## config.mk

```make
export PLATFORM = ihp-sg13g2
export DESIGN_NAME = addsub_seq_flat
export DESIGN_NICKNAME = d
export VERILOG_FILES = /design/src/rtl/addsub_seq_pkg.sv /design/src/rtl/addsub_seq_if.sv /design/src/rtl/addsub_seq_chunk.sv /design/src/rtl/addsub_seq.sv /design/src/flat_wrapper.sv
export SDC_FILE = /design/constraint.sdc
export NUM_CORES = 1
export LEC_CHECK = 0
export ABC_AREA = 1
export BUFFER_PORTS_ARGS = -buffer_cell sg13g2_buf_1
export CORE_UTILIZATION = 59
export DETAILED_ROUTE_END_ITERATION = 16
export PLACE_DENSITY = 0.87
export SYNTH_ARGS = -nofsm -noshare
export SYNTH_HDL_FRONTEND = slang
export SYNTH_SLANG_ARGS = --single-unit
```

## constraint.sdc

```tcl
create_clock -name clk -period 2.4 [get_ports clk]
set_input_delay 0 -clock clk [delete_from_list [all_inputs] [get_ports clk]]
set_output_delay 0 -clock clk [all_outputs]
set_load 0.02 [all_outputs]
```

## src/rtl/addsub_seq_pkg.sv

```systemverilog
// Shared opcodes, FSM encoding and sizing helper for the sequential adder/subtractor.
package addsub_seq_pkg;

   localparam logic OP_ADD = 1'b0;
   localparam logic OP_SUB = 1'b1;

   typedef enum logic [1:0] {
      ST_IDLE = 2'd0,
      ST_RUN  = 2'd1,
      ST_DONE = 2'd2
   } state_t;

   // Index width that stays at least one bit wide for single-slice builds.
   function automatic int unsigned idx_width(input int unsigned n);
      return (n > 1) ? $clog2(n) : 1;
   endfunction

endpackage

```

## src/rtl/addsub_seq_if.sv

```systemverilog
// Operand/result handshake bundle between a producer, the adder/subtractor and a consumer.
interface addsub_seq_if #(
   parameter int unsigned WIDTH = 16
);
   logic             in_valid;
   logic             in_ready;
   logic [WIDTH-1:0] x;
   logic [WIDTH-1:0] y;
   logic             op;
   logic             out_valid;
   logic             out_ready;
   logic [WIDTH-1:0] sum;
   logic             cout;
   logic             ovf;

   modport slave (
      input  in_valid, x, y, op, out_ready,
      output in_ready, out_valid, sum, cout, ovf
   );

   modport master (
      output in_valid, x, y, op, out_ready,
      input  in_ready, out_valid, sum, cout, ovf
   );
endinterface

```

## src/rtl/addsub_seq_chunk.sv

```systemverilog
// Combinational CHUNK-bit ripple-carry slice; also exposes the carry into its top bit.
module addsub_chunk #(
   parameter int unsigned CHUNK = 4
) (
   input  logic [CHUNK-1:0] a,
   input  logic [CHUNK-1:0] b,
   input  logic             cin,
   output logic [CHUNK-1:0] s,
   output logic             cout,
   output logic             c_top
);
   logic [CHUNK:0] w_c;

   always_comb begin
      w_c    = '0;
      s      = '0;
      w_c[0] = cin;
      for (int i = 0; i < int'(CHUNK); i++) begin
         s[i]     = a[i] ^ b[i] ^ w_c[i];
         w_c[i+1] = (a[i] & b[i]) | (a[i] & w_c[i]) | (b[i] & w_c[i]);
      end
   end

   assign cout  = w_c[CHUNK];
   assign c_top = w_c[CHUNK-1];
endmodule

```

## src/rtl/addsub_seq.sv

```systemverilog
// Multi-cycle two's-complement adder/subtractor: one shared CHUNK-bit slice walks the
// operands LSB-first, carrying between slices in a register.
module addsub_seq
   import addsub_seq_pkg::*;
#(
   parameter int unsigned WIDTH = 16,
   parameter int unsigned CHUNK = 4
) (
   input  logic              clk,
   input  logic              rst,
   addsub_seq_if.slave       bus
);
   localparam int unsigned NCHUNK = WIDTH / CHUNK;
   localparam int unsigned IDXW   = idx_width(NCHUNK);
   localparam logic [IDXW-1:0] LAST_IDX = IDXW'(NCHUNK - 1);

   state_t           r_state;
   state_t           w_state_nxt;
   logic [IDXW-1:0]  r_idx;
   logic             r_carry;
   logic [WIDTH-1:0] r_x;
   logic [WIDTH-1:0] r_y;
   logic [WIDTH-1:0] r_sum;
   logic             r_cout;
   logic             r_ovf;

   logic [CHUNK-1:0] w_a;
   logic [CHUNK-1:0] w_b;
   logic [CHUNK-1:0] w_s;
   logic             w_cout;
   logic             w_ctop;
   logic             w_accept;
   logic             w_run;
   logic             w_last;

   assign w_accept = (r_state == ST_IDLE) && bus.in_valid;
   assign w_run    = (r_state == ST_RUN);
   assign w_last   = w_run && (r_idx == LAST_IDX);
   assign w_a      = r_x[r_idx*CHUNK +: CHUNK];
   assign w_b      = r_y[r_idx*CHUNK +: CHUNK];

   addsub_chunk #(.CHUNK(CHUNK)) u_chunk (
      .a     (w_a),
      .b     (w_b),
      .cin   (r_carry),
      .s     (w_s),
      .cout  (w_cout),
      .c_top (w_ctop)
   );

   always_ff @(posedge clk or posedge rst) begin
      if (rst) r_state <= ST_IDLE;
      else     r_state <= w_state_nxt;
   end

   always_comb begin
      w_state_nxt = r_state;
      unique case (r_state)
         ST_IDLE: if (bus.in_valid)  w_state_nxt = ST_RUN;
         ST_RUN:  if (w_last)        w_state_nxt = ST_DONE;
         ST_DONE: if (bus.out_ready) w_state_nxt = ST_IDLE;
         default:                    w_state_nxt = ST_IDLE;
      endcase
   end

   // Subtraction is folded in at capture time: Y is inverted and the carry seeded with 1.
   always_ff @(posedge clk or posedge rst) begin
      if (rst) begin
         r_idx   <= '0;
         r_carry <= 1'b0;
         r_x     <= '0;
         r_y     <= '0;
         r_sum   <= '0;
         r_cout  <= 1'b0;
         r_ovf   <= 1'b0;
      end else if (w_accept) begin
         r_x     <= bus.x;
         r_y     <= bus.y ^ {WIDTH{bus.op}};
         r_carry <= bus.op;
         r_idx   <= '0;
      end else if (w_run) begin
         r_sum[r_idx*CHUNK +: CHUNK] <= w_s;
         r_carry <= w_cout;
         r_idx   <= r_idx + IDXW'(1);
         if (w_last) begin
            r_cout <= w_cout;
            r_ovf  <= w_ctop ^ w_cout;
         end
      end
   end

   assign bus.in_ready  = (r_state == ST_IDLE) && !rst;
   assign bus.out_valid = (r_state == ST_DONE);
   assign bus.sum       = r_sum;
   assign bus.cout      = r_cout;
   assign bus.ovf       = r_ovf;
endmodule

```

## src/flat_wrapper.sv

```systemverilog
// flat-port wrapper written by rule: the top's interface ports become plain ports
module addsub_seq_flat import addsub_seq_pkg::*;
#(
   parameter int unsigned WIDTH = 16,
   parameter int unsigned CHUNK = 4
)
  (clk, rst, bus_in_valid, bus_x, bus_y, bus_op, bus_out_ready, bus_in_ready, bus_out_valid, bus_sum, bus_cout, bus_ovf);
  addsub_seq_if #(.WIDTH(WIDTH)) bus_i ();
  input  logic clk;
  input  logic rst;
  input wire logic [$bits(bus_i.in_valid)-1:0] bus_in_valid;
  input wire logic [$bits(bus_i.x)-1:0] bus_x;
  input wire logic [$bits(bus_i.y)-1:0] bus_y;
  input wire logic [$bits(bus_i.op)-1:0] bus_op;
  input wire logic [$bits(bus_i.out_ready)-1:0] bus_out_ready;
  output wire logic [$bits(bus_i.in_ready)-1:0] bus_in_ready;
  output wire logic [$bits(bus_i.out_valid)-1:0] bus_out_valid;
  output wire logic [$bits(bus_i.sum)-1:0] bus_sum;
  output wire logic [$bits(bus_i.cout)-1:0] bus_cout;
  output wire logic [$bits(bus_i.ovf)-1:0] bus_ovf;
  assign bus_i.in_valid = bus_in_valid;
  assign bus_i.x = bus_x;
  assign bus_i.y = bus_y;
  assign bus_i.op = bus_op;
  assign bus_i.out_ready = bus_out_ready;
  assign bus_in_ready = bus_i.in_ready;
  assign bus_out_valid = bus_i.out_valid;
  assign bus_sum = bus_i.sum;
  assign bus_cout = bus_i.cout;
  assign bus_ovf = bus_i.ovf;
  addsub_seq #(.WIDTH(WIDTH), .CHUNK(CHUNK)) u_core (.clk(clk), .rst(rst), .bus(bus_i));
endmodule
```

==> results of run 1 <==
[flip-flops by register name, summed over array words and instances, names as in the netlist]
signal	flops
u_core.r_carry	1
u_core.bus.cout	1
u_core.bus.sum	16
u_core.r_x	16
u_core.r_y	16
u_core.r_idx	2
u_core.bus.ovf	1
u_core.r_state	2
[cell families (layout without fill, tap and decap cells)]
logic type	Yosys count	count (layout)	share of synthesized area, %
DFF	55	55	56.6
and+or+nand+nor	105	105	18.1
AOI/OAI and AO/OA	46	46	9.26
buffers and inverters	28	135	4.12
xor gates and xnor gates	19	19	5.79
muxes	16	16	6.10
[placed cells by master (no fill, tap or decap), drive strengths merged]
cell / n
mux2: 16
nand2: 46
nand2b: 5
nand3: 10
dlygate4sd3: 32
inv: 20
and3: 1
xnor2: 12
a21oi: 26
nor2b: 2
a22oi: 7
nor3: 2
o21ai: 11
nor2: 39
buf: 83
xor2: 7
a221oi: 2
dfrbpq: 55
[metal layers]
| layer | share of wire [%] | up-vias | track usage (%) |
|---|---|---|---|
| Metal5 | 0 | - | 0 |
| Metal2 | 54 | 983 | 22.9 |
| Metal3 | 44 | 46 | 12.6 |
| Metal1 | - | 1140 | - |
| Metal4 | 2.5 | 0 | 0.215 |
[critical path, stage by stage, from the launching register on]
cell and delay (ns):
dfrbpq_1 0.31, nor2_2 0.09, buf_1 0.16, inv_1 0.09, nor2_1 0.04, nor3_1 0.16
nand3_1 0.15, nand2_2 0.05, nand3_1 0.11, nand2_1 0.07, xor2_1 0.18, a21oi_1 0.09
[area by class of cell]
type / count / share of cell area, %
Sequential cell: 55 / 45.8
Multi-Input combinational cell: 186 / 31.8
Timing Repair Buffer: 106 / 18.1
Clock buffer: 9 / 2.22
Inverter: 19 / 1.94
Clock inverter: 1 / 0.0926
[synthesized netlist by cell type]
library cell	count
a221oi_1	2
nand2_1	36
and3_1	1
xnor2_1	12
nor2b_1	1
nor2b_2	1
a22oi_1	7
inv_2	3
dfrbpq_1	55
nand2b_1	3
buf_8	1
nor2_1	36
nor3_1	2
a21oi_1	26
mux2_1	16
inv_1	15
nand3_1	10
nand2b_2	2
nand2_2	10
inv_4	1
o21ai_1	11
nor2_2	3
buf_1	8
xor2_1	7
[worst min-delay path by stage]
stage / depth (start not counted) / endpoint
floorplan: 1 / bus_in_ready
global placement: 2 / u_core.r_x[7]$_DFFE_PP0P_
detailed placement: 2 / u_core.r_x[1]$_DFFE_PP0P_
CTS: 3 / u_core.r_y[12]$_DFFE_PP0P_
global route: 3 / u_core.r_y[12]$_DFFE_PP0P_
finish: 3 / u_core.r_y[12]$_DFFE_PP0P_
[metrics by stage]
| stage | utilization (%) | instances | hold slack, ns | worst slack, ns |
|---|---|---|---|---|
| global route | 75.7 | 376 | 0.00501 | 0.629 |
| finish | 75.7 | 376 | 0.0161 | 0.773 |
| floorplan | - | 269 | 0.0556 | 1.13 |
| global placement | 67.3 | 334 | 0.187 | 0.916 |
| CTS | 75.7 | 376 | 0.00315 | 0.825 |
| detailed placement | 67.3 | 334 | 0.190 | 0.832 |
[power groups by stage]
stage	clock (uW)	sequential [uW]	combinational, uW
6_report	319	2020	1400
3_5_place_dp	0	2040	1360
3_3_place_gp	0	2030	1310
2_1_floorplan	0	2060	978
5_1_grt	355	2060	1580
4_1_cts	323	2030	1400
[repair_timing]
action,CTS,global route
setup endpoints to repair,0,0
hold buffers,32,0
hold endpoints to repair,32,0
==> summary.txt, run 1 <==
Run status
  – Status: completed

STA
  – Final setup vio count: 0
  – Hold Violations, Final: 0
  – FMAX: 615 MHz
  – Max-fanout violation count: 0
  – Crit path time final: 1.63 ns
  – Slew @ Worst Pin: 0.314 ns
  – Post-Route Setup TNS: 0 ns
  – RSZ-0062 raised after global routing: no
  – Crit share post-route: 67.8%
  – Clk_skew: 0.00676 ns
  – Slew Limit Fails: 0
  – Max-slew headroom: 87.5%

Power
  – Comb power frac: 37.4%
  – Tot Pwr: 3740 uW
  – Int Power: 2550 uW
  – Reg power frac: 54.1%
  – Sw power: 1190 uW
  – Sw Ratio: 31.9%
  – Peak VDD IR: 6.10 mV
  – Pwr/cell area: 636 nW/um^2
  – Leakage power total: 0.162 uW
  – Clock Power Share: 8.5%

Die
  – Die X: 125 microns
  – Die area: 15600 sq um
  – Starting Density: 61.3%
  – Row count: 23
  – Ports: 57
  – Vert. Die Dim: 125 microns
  – Tap cell count: 0
  – Core area: 7760 sq um

Final layout
  – Register Area: 2690 sq um
  – Share of layout cells above drive strength 1: 8.24%
  – Diodes inserted: 0
  – Fin area: 5880 sq um
  – Multi-input logic area: 1870 sq um
  – Area growth, synth to finish: 23.5%
  – # fillers: 312
  – Layout Nets: 414

Logic synthesis
  – Top cell type's share of synthesized area: 56.6%
  – Synth Register Bits: 55
  – Syn Std Cell Area: 4760 sq um
  – Area leader, netlist: dfrbpq_1
  – Seq/Total Area, Yosys: 56.6%
  – Synthesized instance count: 269
  – Synthesized Nets: 306
  – Ranking of synthesized cells by area: dfrbpq_1, mux2_1, nand2_1
  – Post-synth cell types: 24
  – Ys Warns: 1
  – Synthesized area per cell: 17.7 sq um

Clocking
  – Max H-tree Level: 3
  – Postcts setup bufs: 0
  – CTS root buffer: buf_4
  – Clock transition at path regs: 0.05 ns
  – Worst-Skew Late Latency: 0.24 ns
  – Number of gates resized after CTS: 0
  – Clock sink total: 55
  – CTS tree: done
  – Clk buf depth: 2
  – Total CTS buffers: 9

Routing
  – Post-DRT Antenna Nets: 0
  – Metal2 WL: 4820 microns
  – Metal3 wire len: 3900 microns
  – DRC viols: 0
  – DRT Pass-1 Iters: 4
  – Metal4 routed WL: 222 microns
  – 1st-iter DRT viols: 124
  – Post-DR wirelength/cell: 23.8 microns
  – DRT Wirelength: 8940 microns
  – Via count: 2169
  – Via/cell ratio: 5.77

Global route
  – Grt ovf: 0
  – First-pass GRT wire length: 14900 microns
  – Initial antenna violation count: 0
  – Vias in the first global route: 2358
  – Global Route Usage Sum: 8.59%
  – Largest net degree at the start of global routing: 9

Critical path
  – Data required time at the worst endpoint: 2.51 ns
  – Crit Path Class: flip-flop to flip-flop
  – Crit path from: u_core.r_idx[0]$_DFFE_PP0P_
  – Worst setup EP type: flip-flop
  – Critical R2R Capture: u_core.bus.sum[2]$_DFFE_PP0P_
  – Worst Path Arrival: 1.74 ns
  – Crit-path max FO: 8
  – R2r worst-path depth: 11
  – Startpoint types: flip-flop
  – Capture point of the worst path: u_core.bus.sum[2]$_DFFE_PP0P_
  – FF-to-FF setup slack: 0.77 ns
  – FF-to-FF Start: u_core.r_idx[0]$_DFFE_PP0P_

Worst hold path
  – Hold Crit Start: bus_y[12]
  – Worst min-delay path class: input pin to flip-flop

Run
  – Max_cap viols: 0

Placement
  – PortBufs: 56
  – Post-DP Area: 5220 sq um
  – RePlAce Congestion: 0.505
  – DP Wirelength: 6590 microns
(Power assumes the default switching activity.)
==> run 2, diff against run 1 <==
Settings changed: CORE_UTILIZATION 59 to 55, PLACE_DENSITY 0.87 to 0.82.
Clock period 2.4 ns to 1.7 ns, I/O delays scaled along.
==> summary.txt, run 2 (synthesized netlist as in run 1, its figures left out) <==
Placement
  – PortBufs: 56 (unchanged)
  – Placed cell count: 336 (+0.60%)
  – RePlAce Congestion: 0.488 (-3.3%)
  – DP Wirelength: 6540 microns (-0.74%)

Die
  – Starting Density: 56.6% (-4.7 points)
  – Die X: 128 microns (+2.6%)
  – Tap cell count: 0 (unchanged)
  – Row count: 24 (+4.3%)
  – Ports: 57 (unchanged)
  – Vert. Die Dim: 128 microns (+2.6%)
  – Core area: 8400 sq um (+8.3%)
  – Die area: 16400 sq um (+5.2%)

Routing
  – Post-DR wirelength/cell: 22.7 microns (-4.7%)
  – Metal4 routed WL: 220 microns (-0.90%)
  – DRT Pass-1 Iters: 4 (unchanged)
  – Post-DRT Antenna Nets: 0 (unchanged)
  – Via count: 2118 (-2.4%)
  – DRC viols: 0 (unchanged)
  – 1st-iter DRT viols: 132 (+6.5%)
  – Metal2 WL: 4870 microns (+0.89%)
  – Via/cell ratio: 5.59 (-3.1%)
  – Metal3 wire len: 3500 microns (-10%)
  – DRT Wirelength: 8590 microns (-3.9%)

STA
  – Hold Violations, Final: 0 (unchanged)
  – Max-slew headroom: 86.0% (-1.5 points)
  – Slew @ Worst Pin: 0.351 ns (+0.0369 ns)
  – Post-Route Setup TNS: 0 ns (unchanged)
  – Crit share post-route: 91.7% (+24 points)
  – Max-fanout violation count: 0 (unchanged)
  – Clk_skew: 0.00545 ns (-0.00131 ns)
  – FMAX: 642 MHz (+4.4%)
  – Final setup vio count: 0 (unchanged)
  – Crit path time final: 1.56 ns (-0.0684 ns)
  – Slew Limit Fails: 0 (unchanged)
  – RSZ-0062 raised after global routing: no

Global route
  – Global Route Usage Sum: 7.51% (-1.1 points)
  – First-pass GRT wire length: 13700 microns (-8.2%)
  – Largest net degree at the start of global routing: 9 (unchanged)
  – Grt ovf: 0 (unchanged)
  – Initial antenna violation count: 0 (unchanged)
  – Vias in the first global route: 2229 (-5.5%)

Power
  – Leakage power total: 0.200 uW (+23%)
  – Peak VDD IR: 9.77 mV (+60%)
  – Pwr/cell area: 895 nW/um^2 (+41%)

Critical path
  – Data required time at the worst endpoint: 1.80 ns (-0.71 ns)
  – FF-to-FF setup slack: 0.14 ns (-0.63 ns)
  – Critical R2R Capture: u_core.bus.sum[2]$_DFFE_PP0P_
  – Worst setup EP type: flip-flop
  – Crit path from: u_core.r_idx[0]$_DFFE_PP0P_
  – Worst Path Arrival: 1.66 ns (-0.08 ns)
  – FF-to-FF Start: u_core.r_idx[0]$_DFFE_PP0P_
  – Crit-path max FO: 8 (unchanged)
  – Crit Path Class: flip-flop to flip-flop
  – R2r worst-path depth: 11 (unchanged)
  – Capture point of the worst path: u_core.bus.sum[2]$_DFFE_PP0P_
  – Startpoint types: flip-flop

Worst hold path
  – Hold path cells: 3 (unchanged)
  – Worst min-delay path class: input pin to flip-flop
  – Hold Crit Start: bus_op

Final layout
  – Area growth, synth to finish: 24.2%
  – Diodes inserted: 0 (unchanged)
  – Commonest non-fill, non-tap cell in the layout: buf_1
  – Share of layout cells above drive strength 1: 8.44% (+0.20 points)
  – Post-Layout Cell Count: 379 (+0.80%)
  – Layout Nets: 417 (+0.72%)
  – Most frequent cells in the layout: buf_1, dfrbpq_1, nor2_1, nand2_1, dlygate4sd3_1
  – # fillers: 373 (+20%)

Run status
  – Status: completed

Clocking
  – Clock sink total: 55 (unchanged)
  – Total CTS buffers: 9 (unchanged)
  – Worst-Skew Late Latency: 0.23 ns (about the same)
  – Clock transition at path regs: 0.05 ns (about the same)
  – CTS root buffer: buf_4
  – Max H-tree Level: 3 (unchanged)
  – Clk buf depth: 2 (unchanged)
  – Number of gates resized after CTS: 0 (unchanged)
  – CTS tree: done

Run
  – Max_cap viols: 0 (unchanged)
run 2: metal layers:
metal	global-route usage, %	up-vias	part of all wire (%)
Metal5	0	-	0
Metal4	0.321	0	2.6
Metal3	10.8	38	41
Metal2	20.1	936	57
Metal1	-	1144	-
run 2: final cells by class:
| class | instances | area (sq um) | area share, % |
|---|---|---|---|
| Timing Repair Buffer | 109 | 1100 | 18.5 |
| Clock buffer | 9 | 131 | 2.21 |
| Clock inverter | 1 | 5.44 | 0.0921 |
| Multi-Input combinational cell | 186 | 1870 | 31.6 |
| Sequential cell | 55 | 2690 | 45.6 |
| Inverter | 19 | 114 | 1.93 |
run 2: through the flow:
step	hold WS, ns	util [%]	setup slack, ns	total power, uW	instance area [sq um]
after floorplan	0.0556	-	0.434	4290	4760
after global placement	0.188	62.3	0.257	4740	5240
after CTS	0.0322	70.3	0.152	5320	5910
after detailed placement	0.189	62.3	0.158	4820	5240
final	0.0424	70.3	0.141	5290	5910
after global routing	0.0376	70.3	0.000219	5630	5910
run 2: what timing repair did:
item	CTS	global route
hold endpoints to repair	33	0
setup buffers	0	0
hold buffers	33	0
run 2: power by group:
part	internal, uW	switching [uW]
Combinational	792	1190
Clock	197	258
Sequential	2620	237
Total	3600	1680
run 2: worst max-delay path: stages (launching register included):
cell      delay [ns]
dfrbpq_1        0.30
nor2_2          0.13
buf_1           0.12
a22oi_1         0.11
nand2_2         0.08
nand2_2         0.05
nand3_1         0.11
nand2_2         0.05
nand3_1         0.11
nand2_1         0.08
xor2_1          0.18
a21oi_1         0.09
run 2: how the worst min path moves through the flow:
| stage | end | slack [ns] |
|---|---|---|
| final | u_core.r_y[5]$_DFFE_PP0P_ | 0.04 |
| after global routing | u_core.r_y[15]$_DFFE_PP0P_ | 0.04 |
| after CTS | u_core.r_y[5]$_DFFE_PP0P_ | 0.03 |
| after detailed placement | u_core.r_x[7]$_DFFE_PP0P_ | 0.19 |
| after global placement | u_core.r_x[3]$_DFFE_PP0P_ | 0.19 |
| after floorplan | bus_in_ready | 0.06 |
==> run 3, diff against run 2 <==
Settings changed: CELL_PAD_IN_SITES_DETAIL_PLACEMENT set to 2, CELL_PAD_IN_SITES_GLOBAL_PLACEMENT set to 2, CORE_UTILIZATION 55 to 37.
==> summary.txt, run 3 (synthesized netlist as in run 1, its figures left out) <==
Global route
  – GR peak layer: Metal2
  – Grt ovf: 0 (unchanged)
  – Global routing usage on Metal4: 0% (-0.32 points)
  – Largest net degree at the start of global routing: 9 (unchanged)
  – Vias in the first global route: 2399 (+7.6%)
  – Metal2 Resource Use GR: 17.9% (-2.2 points)
  – First-pass GRT wire length: 16600 microns (+21%)
  – Initial antenna violation count: 0 (unchanged)
  – Global Route Usage Sum: 6.77% (-0.74 points)
  – GR Util Metal3: 10.1% (-0.70 points)

STA
  – Slew Limit Fails: 0 (unchanged)
  – FMAX: 656 MHz (+2.2%)
  – RSZ-0062 raised after global routing: no
  – Post-Route Setup TNS: 0 ns (unchanged)
  – Final setup vio count: 0 (unchanged)
  – Clk_skew: 0.0158 ns (+0.0104 ns)
  – Crit path time final: 1.52 ns (-0.0340 ns)
  – Max-fanout violation count: 0 (unchanged)
  – Slew @ Worst Pin: 0.339 ns (-0.0120 ns)
  – Hold Violations, Final: 0 (unchanged)
  – Crit share post-route: 89.7% (-2.0 points)
  – Max-slew headroom: 86.5% (+0.48 points)

Run status
  – Status: completed

Routing
  – Metal4 routed WL: 68 microns (-69%)
  – DRT Wirelength: 10600 microns (+23%)
  – Via count: 2152 (+1.6%)
  – Metal2 WL: 6070 microns (+25%)
  – Post-DRT Antenna Nets: 0 (unchanged)
  – 1st-iter DRT viols: 68 (-48%)
  – DRC viols: 0 (unchanged)
  – Metal3 wire len: 4440 microns (+27%)
  – Via/cell ratio: 5.69 (+1.9%)
  – Post-DR wirelength/cell: 28.0 microns (+23%)
  – DRT Pass-1 Iters: 4 (unchanged)

Final layout
  – # fillers: 783 (+110%)
  – Layout Nets: 416 (-0.24%)
  – Diodes inserted: 0 (unchanged)
  – Fin area: 5900 sq um (-0.15%)
  – Most frequent cells in the layout: buf_1, dfrbpq_1, nor2_1, nand2_1, dlygate4sd3_1
  – Commonest non-fill, non-tap cell in the layout: buf_1
  – Area growth, synth to finish: 24.0%
  – Share of layout cells above drive strength 1: 8.20% (-0.24 points)

Placement
  – PortBufs: 56 (unchanged)
  – Post-DP Area: 5220 sq um (-0.24%)
  – DP Wirelength: 7770 microns (+19%)
  – RePlAce Congestion: 0.489 (about the same)

Die
  – Die X: 148 microns (+16%)
  – Ports: 57 (unchanged)
  – Tap cell count: 0 (unchanged)
  – Die area: 22000 sq um (+34%)
  – Row count: 29 (+21%)
  – Vert. Die Dim: 148 microns (+16%)
  – Starting Density: 38.5% (-18 points)
  – Core area: 12400 sq um (+47%)

Critical path
  – Data required time at the worst endpoint: 1.80 ns (about the same)
  – Crit-path max FO: 7 (-1)
  – Worst setup EP type: flip-flop
  – Startpoint types: flip-flop
  – Crit Path Class: flip-flop to flip-flop
  – Worst Path Arrival: 1.63 ns (-0.03 ns)
  – R2r worst-path depth: 14 (+3)

Power
  – Peak VDD IR: 15.9 mV (+62%)
  – Leakage power total: 0.430 uW (+120%)
  – Pwr/cell area: 915 nW/um^2 (+2.3%)
  – Tot Pwr: 5400 uW (+2.2%)

Clocking
  – Clk buf depth: 2 (unchanged)
  – CTS root buffer: buf_4
  – Clock transition at path regs: 0.05 ns (about the same)
  – Max H-tree Level: 3 (unchanged)
  – CTS tree: done
  – Total CTS buffers: 9 (unchanged)
  – Clock sink total: 55 (unchanged)
  – Worst-Skew Late Latency: 0.25 ns (+0.02 ns)

Run
  – Max_cap viols: 0 (unchanged)

Worst hold path
  – Worst min-delay path class: input pin to asynchronous set/reset pin
==> run 3: metal layers <==
metal / part of all wire, % / up-vias
Metal1: - / 1145
Metal4: 0.64 / 0
Metal2: 57 / 984
Metal5: 0 / -
Metal3: 42 / 23
==> run 3: stage by stage <==
step | hold WS, ns | std cells | setup slack [ns] | util, %
5_1_grt | 0.109 | 378 | 0.00256 | 47.7
3_5_place_dp | 0.191 | 335 | 0.133 | 42.2
6_report | 0.101 | 378 | 0.175 | 47.7
4_1_cts | 0.0958 | 378 | 0.0959 | 47.7
2_1_floorplan | 0.0556 | 269 | 0.434 | -
3_3_place_gp | 0.190 | 335 | 0.249 | 42.2
==> run 3: layout make-up <==
| cell class | instances | area, sq um | area share, % |
|---|---|---|---|
| Clock buffer | 9 | 131 | 2.21 |
| Inverter | 19 | 114 | 1.94 |
| Sequential cell | 55 | 2700 | 45.7 |
| Multi-Input combinational cell | 186 | 1870 | 31.7 |
| Timing Repair Buffer | 108 | 1080 | 18.4 |
| Clock inverter | 1 | 5.44 | 0.0922 |
==> run 3: path summary, 6_finish.rpt <==
path | slack [ns] | start | to
hold reg to reg | 0.30 | u_core.bus.ovf$_DFFE_PP0P_ | u_core.bus.ovf$_DFFE_PP0P_
setup reg to reg | 0.18 | u_core.r_idx[1]$_DFFE_PP0P_ | u_core.bus.sum[6]$_DFFE_PP0P_
max in group asynchronous | 1.05 | rst | u_core.r_y[7]$_DFFE_PP0P_
setup / recovery | 0.18 | u_core.r_idx[1]$_DFFE_PP0P_ | u_core.bus.sum[6]$_DFFE_PP0P_
min in group clk | 0.13 | bus_op | u_core.r_y[11]$_DFFE_PP0P_
hold / removal | 0.10 | rst | u_core.bus.sum[1]$_DFFE_PP0P_
==> run 3: where the power goes <==
| group | switching, uW | total (uW) | internal (uW) |
|---|---|---|---|
| registers | 255 | 2870 | 2620 |
| logic | 1270 | 2060 | 789 |
| clock network | 271 | 468 | 197 |
==> run 3: what timing repair did <==
item,CTS,global route
hold endpoints to repair,33,0
setup endpoints to repair,0,5
setup buffers,0,0
gates resized for setup,0,2
hold buffers,33,0
==> run 3: critical path, cell delays in order (launching register included) <==
cell      delay [ns]
dfrbpq_2        0.25
inv_1           0.08
nor2_2          0.16
inv_2           0.07
nor2b_1         0.06
nor2_1          0.05
nand2_2         0.05
nand2_2         0.06
nand2_1         0.05
nand2b_2        0.07
nand2_1         0.06
nand2b_2        0.08
nand2_1         0.06
xor2_1          0.19
a21oi_1         0.11
